`src/rtl/mdu_sched_pkg.sv`:
```
// Shared encodings and default latencies for the multiply/divide issue scheduler.
package mdu_sched_pkg;

  typedef enum logic [2:0] {
    OP_READ_HI  = 3'b000,
    OP_READ_LO  = 3'b001,
    OP_WRITE_HI = 3'b010,
    OP_WRITE_LO = 3'b011,
    OP_SMUL     = 3'b100,
    OP_UMUL     = 3'b101,
    OP_SDIV     = 3'b110,
    OP_UDIV     = 3'b111
  } md_op_e;

  typedef enum logic [1:0] {
    ST_IDLE = 2'd0,
    ST_MUL  = 2'd1,
    ST_DIV  = 2'd2
  } sched_state_e;

  localparam int DEF_MUL_LATENCY = 5;
  localparam int DEF_DIV_LATENCY = 10;

  function automatic logic is_mul(input logic [2:0] op);
    return (op == OP_SMUL) || (op == OP_UMUL);
  endfunction

  function automatic logic is_div(input logic [2:0] op);
    return (op == OP_SDIV) || (op == OP_UDIV);
  endfunction

endpackage

```
`src/rtl/mdu_latency_counter.sv`:
```
// Loadable 5-bit down-counter; idles at zero so o_done doubles as "nothing pending".
module mdu_latency_counter (
  input  logic       clock,
  input  logic       reset,
  input  logic       i_load,
  input  logic [4:0] i_value,
  output logic       o_done
);

  logic [4:0] r_cnt;

  always_ff @(posedge clock or posedge reset) begin
    if (reset)              r_cnt <= '0;
    else if (i_load)        r_cnt <= i_value;
    else if (r_cnt != 5'd0) r_cnt <= r_cnt - 5'd1;
  end

  assign o_done = (r_cnt == 5'd0);

endmodule

```
`src/rtl/mdu_scheduler.sv`:
```
// Issue scheduler for the iterative multiply/divide unit: stalls ID while an op
// is in flight and emits a registered start pulse aligned with EX.
module mdu_scheduler
  import mdu_sched_pkg::*;
#(
  parameter int MUL_LATENCY = DEF_MUL_LATENCY,
  parameter int DIV_LATENCY = DEF_DIV_LATENCY
) (
  input  logic        clock,
  input  logic        reset,
  input  logic        req_valid,
  input  logic [2:0]  req_op,
  input  logic        flush,
  output logic        stall,
  output logic        busy,
  output logic        mdu_start,
  output logic [2:0]  mdu_op,
  output logic [15:0] stall_cycles
);

  sched_state_e r_state;
  logic         r_busy;
  logic         r_start;
  logic [2:0]   r_op;
  logic [15:0]  r_stall_cnt;

  logic       w_live, w_accept, w_start_mul, w_start_div, w_cnt_done;
  logic [4:0] w_load_val;

  // stall depends only on ports and the registered busy flag
  assign w_live      = req_valid & ~flush;
  assign w_accept    = w_live & ~r_busy;
  assign stall       = w_live & r_busy;
  assign w_start_mul = w_accept & is_mul(req_op);
  assign w_start_div = w_accept & is_div(req_op);
  assign w_load_val  = w_start_div ? 5'(DIV_LATENCY - 1) : 5'(MUL_LATENCY - 1);

  mdu_latency_counter u_cnt (
    .clock   (clock),
    .reset   (reset),
    .i_load  (w_start_mul | w_start_div),
    .i_value (w_load_val),
    .o_done  (w_cnt_done)
  );

  always_ff @(posedge clock or posedge reset) begin
    if (reset) begin
      r_state     <= ST_IDLE;
      r_busy      <= 1'b0;
      r_start     <= 1'b0;
      r_op        <= 3'b000;
      r_stall_cnt <= '0;
    end else begin
      r_start <= w_accept;
      if (w_accept) r_op <= req_op;
      if (stall && (r_stall_cnt != 16'hFFFF)) r_stall_cnt <= r_stall_cnt + 16'd1;
      case (r_state)
        ST_IDLE: begin
          if (w_start_mul) begin
            r_state <= ST_MUL;
            r_busy  <= 1'b1;
          end else if (w_start_div) begin
            r_state <= ST_DIV;
            r_busy  <= 1'b1;
          end
        end
        ST_MUL, ST_DIV: begin
          if (w_cnt_done) begin
            r_state <= ST_IDLE;
            r_busy  <= 1'b0;
          end
        end
        default: begin
          r_state <= ST_IDLE;
          r_busy  <= 1'b0;
        end
      endcase
    end
  end

  assign busy         = r_busy;
  assign mdu_start    = r_start;
  assign mdu_op       = r_op;
  assign stall_cycles = r_stall_cnt;

endmodule

```
`config.mk`:
```
export PLATFORM = asap7
export DESIGN_NAME = mdu_scheduler
export DESIGN_NICKNAME = d
export VERILOG_FILES = /design/src/rtl/mdu_sched_pkg.sv /design/src/rtl/mdu_latency_counter.sv /design/src/rtl/mdu_scheduler.sv
export SDC_FILE = /design/constraint.sdc
export NUM_CORES = 1
export LEC_CHECK = 0
export BUFFER_PORTS_ARGS = -buffer_cell BUFx2_ASAP7_75t_R
export CORE_MARGIN = 1.2
export CORE_UTILIZATION = 53
export CORNER = BC
export CTS_CLUSTER_SIZE = 14
export DETAILED_ROUTE_END_ITERATION = 7
export PLACE_DENSITY = 0.77
export SETUP_SLACK_MARGIN = 5.0
export SYNTH_ARGS = -nofsm -noshare
export SYNTH_HDL_FRONTEND = slang
export SYNTH_SLANG_ARGS = --single-unit
```
`constraint.sdc`:
```
# times in ps, capacitances in fF
create_clock -name clock -period 275 [get_ports clock]
set_input_delay 27.5 -clock clock [delete_from_list [all_inputs] [get_ports clock]]
set_output_delay 27.5 -clock clock [all_outputs]
set_load 2 [all_outputs]
```
Word-level counts from Yosys, hierarchy flattened
Index checks and enable logic that the tools add are counted.
{"block": "totals", "regBits": 28, "in_bits": 7, "output_inout_bits": 22, "word_cells": 45}
{"block": "op_classes", "addsub": 2, "n_eq_ne": 9, "n_mux": 11, "n_bitwise": 8, "reduce_logical": 9}
{"op": "$add A16 B1 Y16 const B", "count": 1}
{"op": "$ne A16 B16 Y1 const B", "count": 1}
{"op": "$eq A3 B3 Y1 const B", "count": 4}
{"op": "$mux W5", "count": 2}
{"op": "$mux W2", "count": 3}
{"op": "$and A1 B1 Y1", "count": 5}
{"op": "$logic_not A5 Y1", "count": 1}
{"op": "$reduce_bool A5 Y1", "count": 1}
{"op": "$sub A5 B1 Y5 const B", "count": 1}
{"op": "$mux W4", "count": 1}
{"op": "$pmux W2 S2", "count": 1}
{"op": "$mux W1", "count": 3}
{"op": "$ne A3 B3 Y1 const B", "count": 1}
{"op": "$eq A2 B1 Y1 const B", "count": 1}
{"op": "$eq A2 B2 Y1 const B", "count": 1}
{"op": "$logic_not A2 Y1", "count": 1}
{"op": "$logic_or A1 B1 Y1", "count": 2}
{"op": "$ne A2 B1 Y1 const B", "count": 1}
{"op": "$not A1 Y1", "count": 2}
{"op": "$pmux W1 S2", "count": 1}
{"op": "$reduce_and A2 Y1", "count": 1}
{"op": "$reduce_bool A2 Y1", "count": 1}
{"op": "$reduce_or A2 Y1", "count": 1}
{"op": "$logic_and A1 B1 Y1", "count": 1}
{"op": "$or A1 B1 Y1", "count": 1}

Depth between registers and ports, before layout
Gate-level depths: netlist of the first run.
{"block": "logic_depth", "word_depth": 7, "ltp_mapped": 5, "mapped_depth_nobuf": 4}

Hierarchy
Synthesis of the first run repeated with hierarchy kept, for this count alone.
{"block": "unflattened", "cells_unflattened": 148, "hier_area_um2": 21.928}
{"module": "mdu_scheduler", "instances": 1, "cells_each": 119, "area_per_inst_um2": 17.379, "seq_area_each_um2": 8.719}
{"module": "mdu_latency_counter", "instances": 1, "cells_each": 29, "area_per_inst_um2": 4.549, "seq_area_each_um2": 1.895}

Worst setup path before layout of the first run
No wires, ideal clock.
{"block": "synth_path", "kind": "register to register", "start": "register r_stall_cnt[1], in the netlist stall_cycles[1]", "end": "register r_stall_cnt[13], in the netlist stall_cycles[13]", "setup_ps": 14.7, "t_arrival_ps": 185.1, "required_ps": 260.3, "slack_ps": 75.2, "stages_incl_launch_ff": 6, "path_buffers": 1, "period_less_slack_ps": 199.8, "cell_sequence": "DFFASRHQNx1 -> OR4x1 -> OR4x1 -> BUFx6f -> OR5x1 -> XNOR2x2"}
{"block": "synth_via", "elab_chain_cells": 2, "elab_cells_between_ends": 3, "classes_between": "1 x add/sub; 1 x eq/ne; 1 x reduce/logical"}
{"item": "start, declared", "line_no": "mdu_scheduler.sv:25", "source": "logic [15:0] r_stall_cnt;"}
{"item": "start signal, assigned", "line_no": "mdu_scheduler.sv:56", "source": "if (stall && (r_stall_cnt != 16'hFFFF)) r_stall_cnt <= r_stall_cnt + 16'd1;"}
{"item": "parallel branches: the longest is 2 deep, another holds $add A16 B1 Y16"}
Parallel ways; which one is timed is not known.
A chain may end at the register's enable or synchronous reset.

Final worst setup path of the first run
Ends and elaborated chain as after synthesis.

==> results of run 1 <==
cells by family (layout without fill, tap and decap cells):
logic type	after synthesis	after routing	synth area share, %
flip-flops	28	28	50.7
adder cells (fa/ha/maj)	1	1	0.627
other	1	28	0.209
XOR/XNOR	13	13	10.0
AND/OR/NAND/NOR	45	45	21.1
AO/OA/AOI/OAI	19	19	9.76
buffers and inverters	33	63	7.53
registers in the layout, summed over array words and instances, names as in the netlist:
| signal | count |
|---|---|
| u_cnt.r_cnt | 5 |
| stall_cycles | 16 |
| mdu_op | 3 |
| r_state | 2 |
| mdu_start | 1 |
| busy | 1 |
worst max-delay path: stages (launching register included):
cell	delay, ps
DFFASRHQNx1	58
OR4x1	39
OR4x1	46
OR5x1	38
XNOR2x2	22
how the worst max path moves through the flow:
| stage | depth (start not counted) | slack, ps | to |
|---|---|---|---|
| 6_report | 4 | 59 | stall_cycles[13]$_DFFE_PP0P_ |
| 5_1_grt | 4 | 54 | stall_cycles[13]$_DFFE_PP0P_ |
| 4_1_cts | 4 | 59 | stall_cycles[13]$_DFFE_PP0P_ |
| 3_5_place_dp | 4 | 64 | stall_cycles[13]$_DFFE_PP0P_ |
| 3_3_place_gp | 4 | 69 | stall_cycles[13]$_DFFE_PP0P_ |
| 2_1_floorplan | 5 | 75 | stall_cycles[13]$_DFFE_PP0P_ |
area by class of cell:
cell class,instances,area (sq um),area share [%]
Sequential cell,28,10.6,41.6
Multi-Input combinational cell,78,8.69,34.1
Timing Repair Buffer,28,2.04,8.00
Inverter,31,1.36,5.32
Tap cell,44,1.28,5.03
Tie cell,28,1.22,4.80
Clock buffer,3,0.219,0.858
Clock inverter,1,0.0729,0.286
through the flow:
| stage | setup WS [ps] | instance area (sq um) | cells | utilization, % | power (mW) |
|---|---|---|---|---|---|
| 4_1_cts | 59.3 | 25.5 | 241 | 69.1 | 0.589 |
| 5_1_grt | 54.1 | 25.5 | 241 | 69.1 | 0.608 |
| 2_1_floorplan | 75.2 | 22.1 | 167 | - | 0.466 |
| 3_5_place_dp | 64.1 | 25.2 | 237 | 68.3 | 0.527 |
| 3_3_place_gp | 68.6 | 25.2 | 237 | 68.3 | 0.521 |
| 6_report | 58.7 | 25.5 | 241 | 69.1 | 0.586 |
layer usage:
layer,share of wire [%],vias to the layer above,track usage (%),wire [microns]
M3,44,82,10.7,159
M6,0,0,0,0
M5,3.3,0,1.84,12
M7,0,-,0,0
M2,43,768,15.0,155
M1,-,547,-,-
M4,8.9,13,1.82,32
Yosys cell counts (all sizes together):
master     number
AO32            2
NOR3            2
MAJ             1
NOR2            7
OR5             6
OR2             4
AND3            1
TIEHI           1
AOI21           2
OR4             9
XNOR2          12
OAI21           1
OA211           2
BUF             2
INV            31
OR3             8
OA21            6
AO21            5
AND2            2
AOI211          1
NAND2           4
DFFASRHQN      28
AND4            2
XOR2            1
power groups by stage:
stage               clock, mW  sequential, mW  combinational [mW]
global placement            0           0.274               0.248
global route           0.0686           0.276               0.263
floorplan                   0           0.269               0.197
detailed placement          0           0.277               0.251
CTS                    0.0650           0.272               0.252
finish                 0.0648           0.271               0.250
==> reports/results.ini, run 1 <==
[run_status]
status = complete, no violations

[worst_hold_path]
hold_path.class = in2reg
min_path_cells = 2
hold_path_end = mdu_op[2]$_DFFE_PP0P_
hold_path.startpoint = req_op[2]

[power_and_ir_drop]
power_frac_comb_pct = 42.6
p_leak_nw = 11.4
ir_worst_vdd_v = 0.00834
intPower_mw = 0.367
power_density_nw_per_um2 = 23000
p_clk_share_pct = 11.1
power_switching_mw = 0.219
p_seq_share_pct = 46.3
switching_share_pct = 37.4

[worst_setup_path]
cp-end-kind = flip-flop
reg2reg_slack_ps = 59
critical_path_class = reg2reg
r2r-start = stall_cycles[1]$_DFFE_PP0P_
required_ps = 302
critPathLaunchType = flip-flop
critPathArrivalTime_ps = 243
rr_endpoint = stall_cycles[13]$_DFFE_PP0P_
reg2reg_depth = 4
critPathMaxFanout = 8
cp-startpoint = stall_cycles[1]$_DFFE_PP0P_

[timing]
fin_skew_ps = 3.52
fin_crit_sh_pct = 78.7
setup_viol = 0
fmax_mhz = 4620
worst_hold_slack_ps = 2.98
maxSlewViolCount = 0
tns_ps = 0
worst-slew-pin-transition_ps = 172
slew_headroom_pct = 46.2
fin_crit_ps = 216
grt_setup_unrepaired = false
hold_violations = 0

[route]
first_pass_iters = 2
drt_iter0_drc = 44
antenna_left = 0
drc_errors = 0
wl_per_cell_microns = 1.49
vias_per_cell = 5.85
drt-total-wl_microns = 360
vias = 1410

[clock_network]
clk_latency_ps = 38
clk_pin_slew_worst_paths_ps = 35
cts_buffer_depth = 2
cts-buffers-inserted = 3
cts_max_level = 1
cts_tree = built
cts_resized = 0
root_buffer = BUFx2
hold_buffers = 0
numClockSinks = 28
cts_setup_buffers = 0

[synthesis]
avgSynthCellArea_sq_um = 0.149
ys_seq_area_share_pct = 50.7
yosysWarnings = 1
synth-seq-cells = 28
synthCells = 140
synth_top_area_share_pct = 50.7
syn_area_sq_um = 20.9
yosysTopAreaCell = DFFASRHQNx1
synth_cell_types = 26
netlist_top_cells_area = DFFASRHQNx1 (51%), XNOR2x2 (8.4%), INVx1 (6.5%)

[die]
core_sq_um = 36.9
start_util_pct = 56.7
row_count = 22
dieWidth_microns = 8.68
dieArea_sq_um = 75.4
die_h_microns = 8.68
num_io_pins = 29

[grt]
grt_max_degree = 29
grt_overflow = 0
grt_usage_pct = 5.99
grt_pass1_vias = 1326
grt_pass1_wl_microns = 601

[final_layout]
layout_common_cells = INVx1 (31), BUFx2 (31), DFFASRHQNx1 (28), TIEHIx1 (28), XNOR2x2 (11)
diodes = 0
fillCellCount = 196
area_growth_pct = 21.9
drive_gt1_share_pct = 29.9
nets = 205

[placement]
routabilityCongestion = 0.498
hpwl_microns = 277
io_buffers = 28

[job]
maxCapViolations = 0

Note: power is estimated with default switching activity, not from simulation.
==> inputs of run 2 (changes only) <==
- CORE_UTILIZATION: 53 -> 50
- clock period: 275 -> 180 ps (I/O delays scaled with it)
==> run 2 against run 1 <==
- critical endpoint unchanged
- sequential share of layout area decreased by 3.2 points
- total power increased by 66%
- highest routed layer unchanged
- combinational power increased by 93%
- core utilization increased by 0.18 points
- the run now ends with negative setup slack unresolved
- worst hold slack improved by 1.6 ps
- die area increased by 4.3%
- non-clock buffer count increased by 22
==> reports/results.ini, run 2 (synthesis gave the netlist of run 1 again) <==
[final_layout]
nets = 227  ; +11%
diodes = 0  ; unchanged
layout_common_cells = BUFx2 (34), INVx1 (30), DFFASRHQNx1 (28), TIEHIx1 (28), BUFx3 (18)
layout_commonest_cell = BUFx2
largest_register_ffs = 16  ; unchanged
area_growth_pct = 32.2
drive_gt1_share_pct = 39.3  ; +9.3 points

[clock_network]
clk_pin_slew_worst_paths_ps = 35  ; about the same
root_buffer = BUFx2
cts-buffers-inserted = 3  ; unchanged
clk_latency_ps = 39  ; about the same
numClockSinks = 28  ; unchanged
cts_max_level = 1  ; unchanged
cts_tree = built
cts_buffer_depth = 2  ; unchanged

[die]
start_util_pct = 52.4  ; -4.3 points
num_io_pins = 29  ; unchanged
die_h_microns = 8.87  ; +2.1%
dieWidth_microns = 8.87  ; +2.1%
core_sq_um = 39.9  ; +8.2%
row_count = 23  ; +4.5%
dieArea_sq_um = 78.6  ; +4.3%

[route]
vias = 1534  ; +8.8%
first_pass_iters = 2  ; unchanged
vias_per_cell = 5.79  ; -1.1%
drc_errors = 0  ; unchanged
antenna_left = 0  ; unchanged
wl_per_cell_microns = 1.46  ; -2.2%
wl_m3_microns = 188  ; +18%
drt-total-wl_microns = 387  ; +7.5%
drt_iter0_drc = 44  ; unchanged
wl_m2_microns = 147  ; -5.2%
route.m4.wl_microns = 38  ; +19%

[worst_setup_path]
crit_top_cell = OR4x1
max_stage_delay_ps = 49  ; -10 ps
cp_slowest_cell = DFFASRHQNx1
reg2reg_depth = 4  ; unchanged
crit_family = simple AND/OR/NAND/NOR gates
cp.depth = 4  ; unchanged
path_cells = OR4x1 > OR4x1 > OR5x1 > XNOR2x2
critPathMaxFanout = 4  ; -4
critPathLaunchType = flip-flop
required_ps = 209  ; -92 ps
critPathArrivalTime_ps = 212  ; -31 ps
critical_path_class = reg2reg
cp-end-kind = flip-flop
cp.buffers_inverters = 0  ; unchanged

[timing]
maxSlewViolCount = 0  ; unchanged
fmax_mhz = 5480  ; +19%
fin_skew_ps = 3.48  ; -0.0383 ps
setup_ws_ps = -2.41  ; -61.1 ps
worst-slew-pin-transition_ps = 65.1  ; -107 ps
hold_violations = 0  ; unchanged
grt_setup_unrepaired = true
slew_headroom_pct = 79.6  ; +33 points
tns_ps = -7.60  ; -7.60 ps
fin_crit_ps = 182  ; -33.9 ps
fin_crit_sh_pct = 101  ; +23 points
setup_viol = 4  ; +4

[grt]
grt_max_degree = 29  ; unchanged
grt_overflow = 0  ; unchanged
grt_pass1_vias = 1478  ; +11%
grt_usage_pct = 6.52  ; +0.53 points
grt_pass1_wl_microns = 661  ; +10%

[placement]
io_buffers = 28  ; unchanged
routabilityCongestion = 0.507  ; +1.8%
hpwl_microns = 301  ; +8.5%
place_ws_ps = -1.26  ; -65.4 ps

[worst_hold_path]
hold_path.class = in2reg
min_path_cells = 3  ; +1

[run_status]
status = complete, but fails checks
violations = negative setup slack

[power_and_ir_drop]
p_leak_nw = 13.7  ; +19%
power_density_nw_per_um2 = 35200  ; +53%
ir_worst_vdd_v = 0.0126  ; +51%

[job]
maxCapViolations = 0  ; unchanged

## run 2: changes by cell type in the layout (fill, tap and decap cells not counted)
cell / change
BUFx2: +3
INVx2: +1
INVx1: -1
OR3x1: -1
NOR2x2: +2
BUFx6f: +1
BUFx3: +18
OR3x2: +1
NOR2x1: -2
OR4x1: -1
OR4x2: +1
## run 2: repair_timing
item                                    CTS  global route
pin swaps                                 8             7
endpoints found under the hold margin    30             1
endpoints found under the setup margin   11            17
setup buffers                             2             4
gates resized for setup                   3             4
hold buffers                              3             1
## run 2: area by class of cell
class / count / area [sq um]
Clock buffer: 3 / 0.219
Fill cell: 215 / 12.2
Tap cell: 46 / 1.34
Timing Repair Buffer: 50 / 3.98
Multi-Input combinational cell: 78 / 8.84
Clock inverter: 1 / 0.0729
Inverter: 31 / 1.37
Sequential cell: 28 / 10.6
Tie cell: 28 / 1.22
## run 2: per-layer routing
layer | up-vias | track usage [%] | part of all wire (%)
M1 | 592 | - | -
M5 | 0 | 2.19 | 3.4
M4 | 17 | 2.15 | 9.8
M6 | 0 | 0 | 0
M3 | 83 | 13.2 | 49
M2 | 842 | 14.3 | 38
M7 | - | 0 | 0
## run 2: path summary, 6_finish.rpt
| kind | start | to | slack (ps) |
|---|---|---|---|
| hold / removal | req_op[2] | u_cnt.r_cnt[2]$_DFFE_PP0P_ | 5 |
| setup reg to reg | stall_cycles[3]$_DFFE_PP0P_ | stall_cycles[13]$_DFFE_PP0P_ | -2 |
| setup / recovery | stall_cycles[3]$_DFFE_PP0P_ | stall_cycles[13]$_DFFE_PP0P_ | -2 |
| min in group asynchronous | reset | stall_cycles[14]$_DFFE_PP0P_ | 9 |
| hold reg to reg | stall_cycles[14]$_DFFE_PP0P_ | stall_cycles[15]$_DFFE_PP0P_ | 42 |
| max in group asynchronous | reset | r_state[1]$_DFFE_PP0P_ | 152 |
## run 2: power breakdown
group / switching (mW) / internal [mW]
Clock: 0.0721 / 0.0264
Sequential: 0.0636 / 0.328
Combinational: 0.217 / 0.266
## run 2: worst min-delay path, delay by kind of cell
family,cells,cell delay [ps]
buffers and inverters,2,24
AOI/OAI and AO/OA,1,17
## run 2: through the flow
stage	hold slack, ps	cells	area, sq um	power (mW)	utilization [%]
2_1_floorplan	22.9	167	22.1	0.713	-
3_3_place_gp	36.9	251	26.3	0.846	65.9
3_5_place_dp	36.8	251	26.3	0.858	65.9
4_1_cts	0.582	260	27.1	0.964	67.9
5_1_grt	1.97	265	27.7	1.01	69.3
6_report	4.59	265	27.7	0.972	69.3
==> inputs of run 3 (changes only) <==
- CORE_ASPECT_RATIO: default -> 2
==> run 3 against run 2 <==
- the run still ends with negative setup slack unresolved
- critical path type unchanged
- critical endpoint unchanged
- count of clock-buffer cells in the layout stayed put
- global-route usage is 0.097 points higher
- routed wire length is 7.0% higher
- sequential power hardly changed
- largest cell class unchanged
- setup slack better by 0.69 ps
- total power is 0.40% higher
- die area is 2.4% higher
==> reports/results.ini, run 3 (synthesis gave the netlist of run 1 again) <==
[run_status]
status = complete, but fails checks
violations = negative setup slack

[route]
antenna_left = 0  ; unchanged
drt-total-wl_microns = 414  ; +7.0%
first_pass_iters = 2  ; unchanged
wl_per_cell_microns = 1.45  ; -0.53%
routed.top_layer = M5
vias = 1525  ; -0.59%
route.m4.wl_microns = 23  ; -39%
wl_m3_microns = 248  ; +32%
vias_per_cell = 5.35  ; -7.6%
drt_iter0_drc = 19  ; -57%
wl_m2_microns = 127  ; -14%
drc_errors = 0  ; unchanged

[worst_setup_path]
critPathMaxFanout = 4  ; unchanged
cp.buffers_inverters = 0  ; unchanged
critPathArrivalTime_ps = 207  ; -4 ps
crit_top_cell = OR4x1
crit_family = simple AND/OR/NAND/NOR gates
max_stage_delay_ps = 47  ; about the same
cp_slowest_cell = DFFASRHQNx1
path_cells = OR4x1 > OR4x1 > OR5x1 > XNOR2x2
cp-end-kind = flip-flop
required_ps = 206  ; -4 ps
critPathLaunchType = flip-flop
critical_path_class = reg2reg

[power_and_ir_drop]
power_density_nw_per_um2 = 34500  ; -1.8%
p_leak_nw = 13.8  ; +1.2%
ir_worst_vdd_v = 0.0114  ; -10%

[die]
core_sq_um = 39.9  ; about the same
start_util_pct = 52.4  ; about the same
dieArea_sq_um = 80.5  ; +2.4%
die_h_microns = 11.5  ; +30%
num_io_pins = 29  ; unchanged
dieWidth_microns = 6.97  ; -21%
row_count = 33  ; +43%

[final_layout]
fillCellCount = 211  ; -1.9%
instances_no_fill = 285  ; +7.5%
layout_commonest_cell = BUFx2
diodes = 0  ; unchanged
final_util_pct = 70.8  ; +1.5 points
nets = 228  ; +0.44%
largest_register_ffs = 16  ; unchanged
drive_gt1_share_pct = 38.4  ; -0.91 points
area_growth_pct = 35.1
layout_common_cells = BUFx2 (32), INVx1 (30), DFFASRHQNx1 (28), TIEHIx1 (28), BUFx3 (20)

[timing]
setup_viol = 3  ; -1
slew_headroom_pct = 79.9  ; +0.20 points
fin_skew_ps = 3.85  ; +0.367 ps
fin_crit_sh_pct = 101  ; -0.39 points
worst-slew-pin-transition_ps = 64.5  ; -0.653 ps
fin_crit_ps = 182  ; -0.695 ps
hold_violations = 0  ; unchanged
maxSlewViolCount = 0  ; unchanged
fmax_mhz = 5500  ; +0.38%
setup_ws_ps = -1.71  ; +0.695 ps
grt_setup_unrepaired = true

[grt]
grt_pass1_vias = 1641  ; +11%
grt_max_degree = 29  ; unchanged
grt_usage_pct = 6.62  ; +0.097 points
grt_overflow = 0  ; unchanged
grt_pass1_wl_microns = 707  ; +7.0%

[clock_network]
root_buffer = BUFx2
numClockSinks = 28  ; unchanged
cts_tree = built
cts-buffers-inserted = 3  ; unchanged
cts_buffer_depth = 2  ; unchanged
clk_latency_ps = 37  ; about the same
cts_max_level = 1  ; unchanged
clk_pin_slew_worst_paths_ps = 31  ; -4 ps

[worst_hold_path]
hold_path.class = in2reg

[placement]
io_buffers = 28  ; unchanged
routabilityCongestion = 0.500  ; -1.4%
dp_cells = 274  ; +9.2%
hpwl_microns = 329  ; +9.6%

[job]
maxCapViolations = 0  ; unchanged

==> run 3: cell type report <==
cell class / count / area (sq um) / share of cell area, %
Clock buffer: 3 / 0.219 / 0.774
Tie cell: 28 / 1.22 / 4.33
Tap cell: 66 / 1.92 / 6.81
Sequential cell: 28 / 10.6 / 37.5
Timing Repair Buffer: 51 / 4.16 / 14.7
Multi-Input combinational cell: 78 / 8.76 / 31.0
Inverter: 31 / 1.37 / 4.85
==> run 3: path summary, 6_finish.rpt <==
path / slack [ps] / end / start / depth (start not counted)
max: -2 / stall_cycles[13]$_DFFE_PP0P_ / stall_cycles[1]$_DFFE_PP0P_ / 4
min: 2 / u_cnt.r_cnt[2]$_DFFE_PP0P_ / req_op[1] / 3
max reg2reg: -2 / stall_cycles[13]$_DFFE_PP0P_ / stall_cycles[1]$_DFFE_PP0P_ / 4
min reg2reg: 50 / mdu_op[2]$_DFFE_PP0P_ / mdu_op[2]$_DFFE_PP0P_ / 2
max in group asynchronous: 151 / stall_cycles[1]$_DFFE_PP0P_ / reset / 4
min in group asynchronous: 10 / stall_cycles[14]$_DFFE_PP0P_ / reset / 4
==> run 3: through the flow <==
step                worst slack, ps  total power, mW  hold WS, ps  cell area (sq um)  TNS [ps]
global placement              0.256            0.857         37.0               27.2         0
floorplan                     -16.1            0.713         22.9               22.1     -57.4
detailed placement            -1.87            0.864         36.9               27.2     -1.87
global route                  -4.08             1.01        0.336               28.3     -17.9
finish                        -1.71            0.976         2.23               28.3     -3.08
CTS                           -2.96            0.973        0.598               27.9     -11.1
==> run 3: worst min-delay path: stages <==
cell and delay, ps:
BUFx2 12, INVx1 7, AO32x1 16
==> run 3: metal layers <==
| layer | vias up | global-route usage, % |
|---|---|---|
| M7 | - | 0 |
| M1 | 592 | - |
| M3 | 86 | 16.7 |
| M6 | 0 | 0 |
| M4 | 19 | 1.48 |
| M2 | 828 | 11.0 |
| M5 | 0 | 2.13 |
==> run 3: timing repair <==
| action | in CTS | in global routing |
|---|---|---|
| endpoints found under the hold margin | 11 | 0 |
| setup buffers | 4 | 2 |
| resized for setup | 2 | 5 |
| gates cloned | 0 | 0 |
| hold buffers | 2 | 0 |
| pin swaps | 6 | 4 |
| endpoints found under the setup margin | 10 | 14 |
==> run 3: power breakdown <==
group          internal, mW  total (mW)  switching (mW)  leakage [nW]
registers             0.328       0.390          0.0622          3.22
logic                 0.274       0.499           0.225          10.5
clock network        0.0230      0.0877          0.0647         0.130
total                 0.625       0.976           0.352          13.8
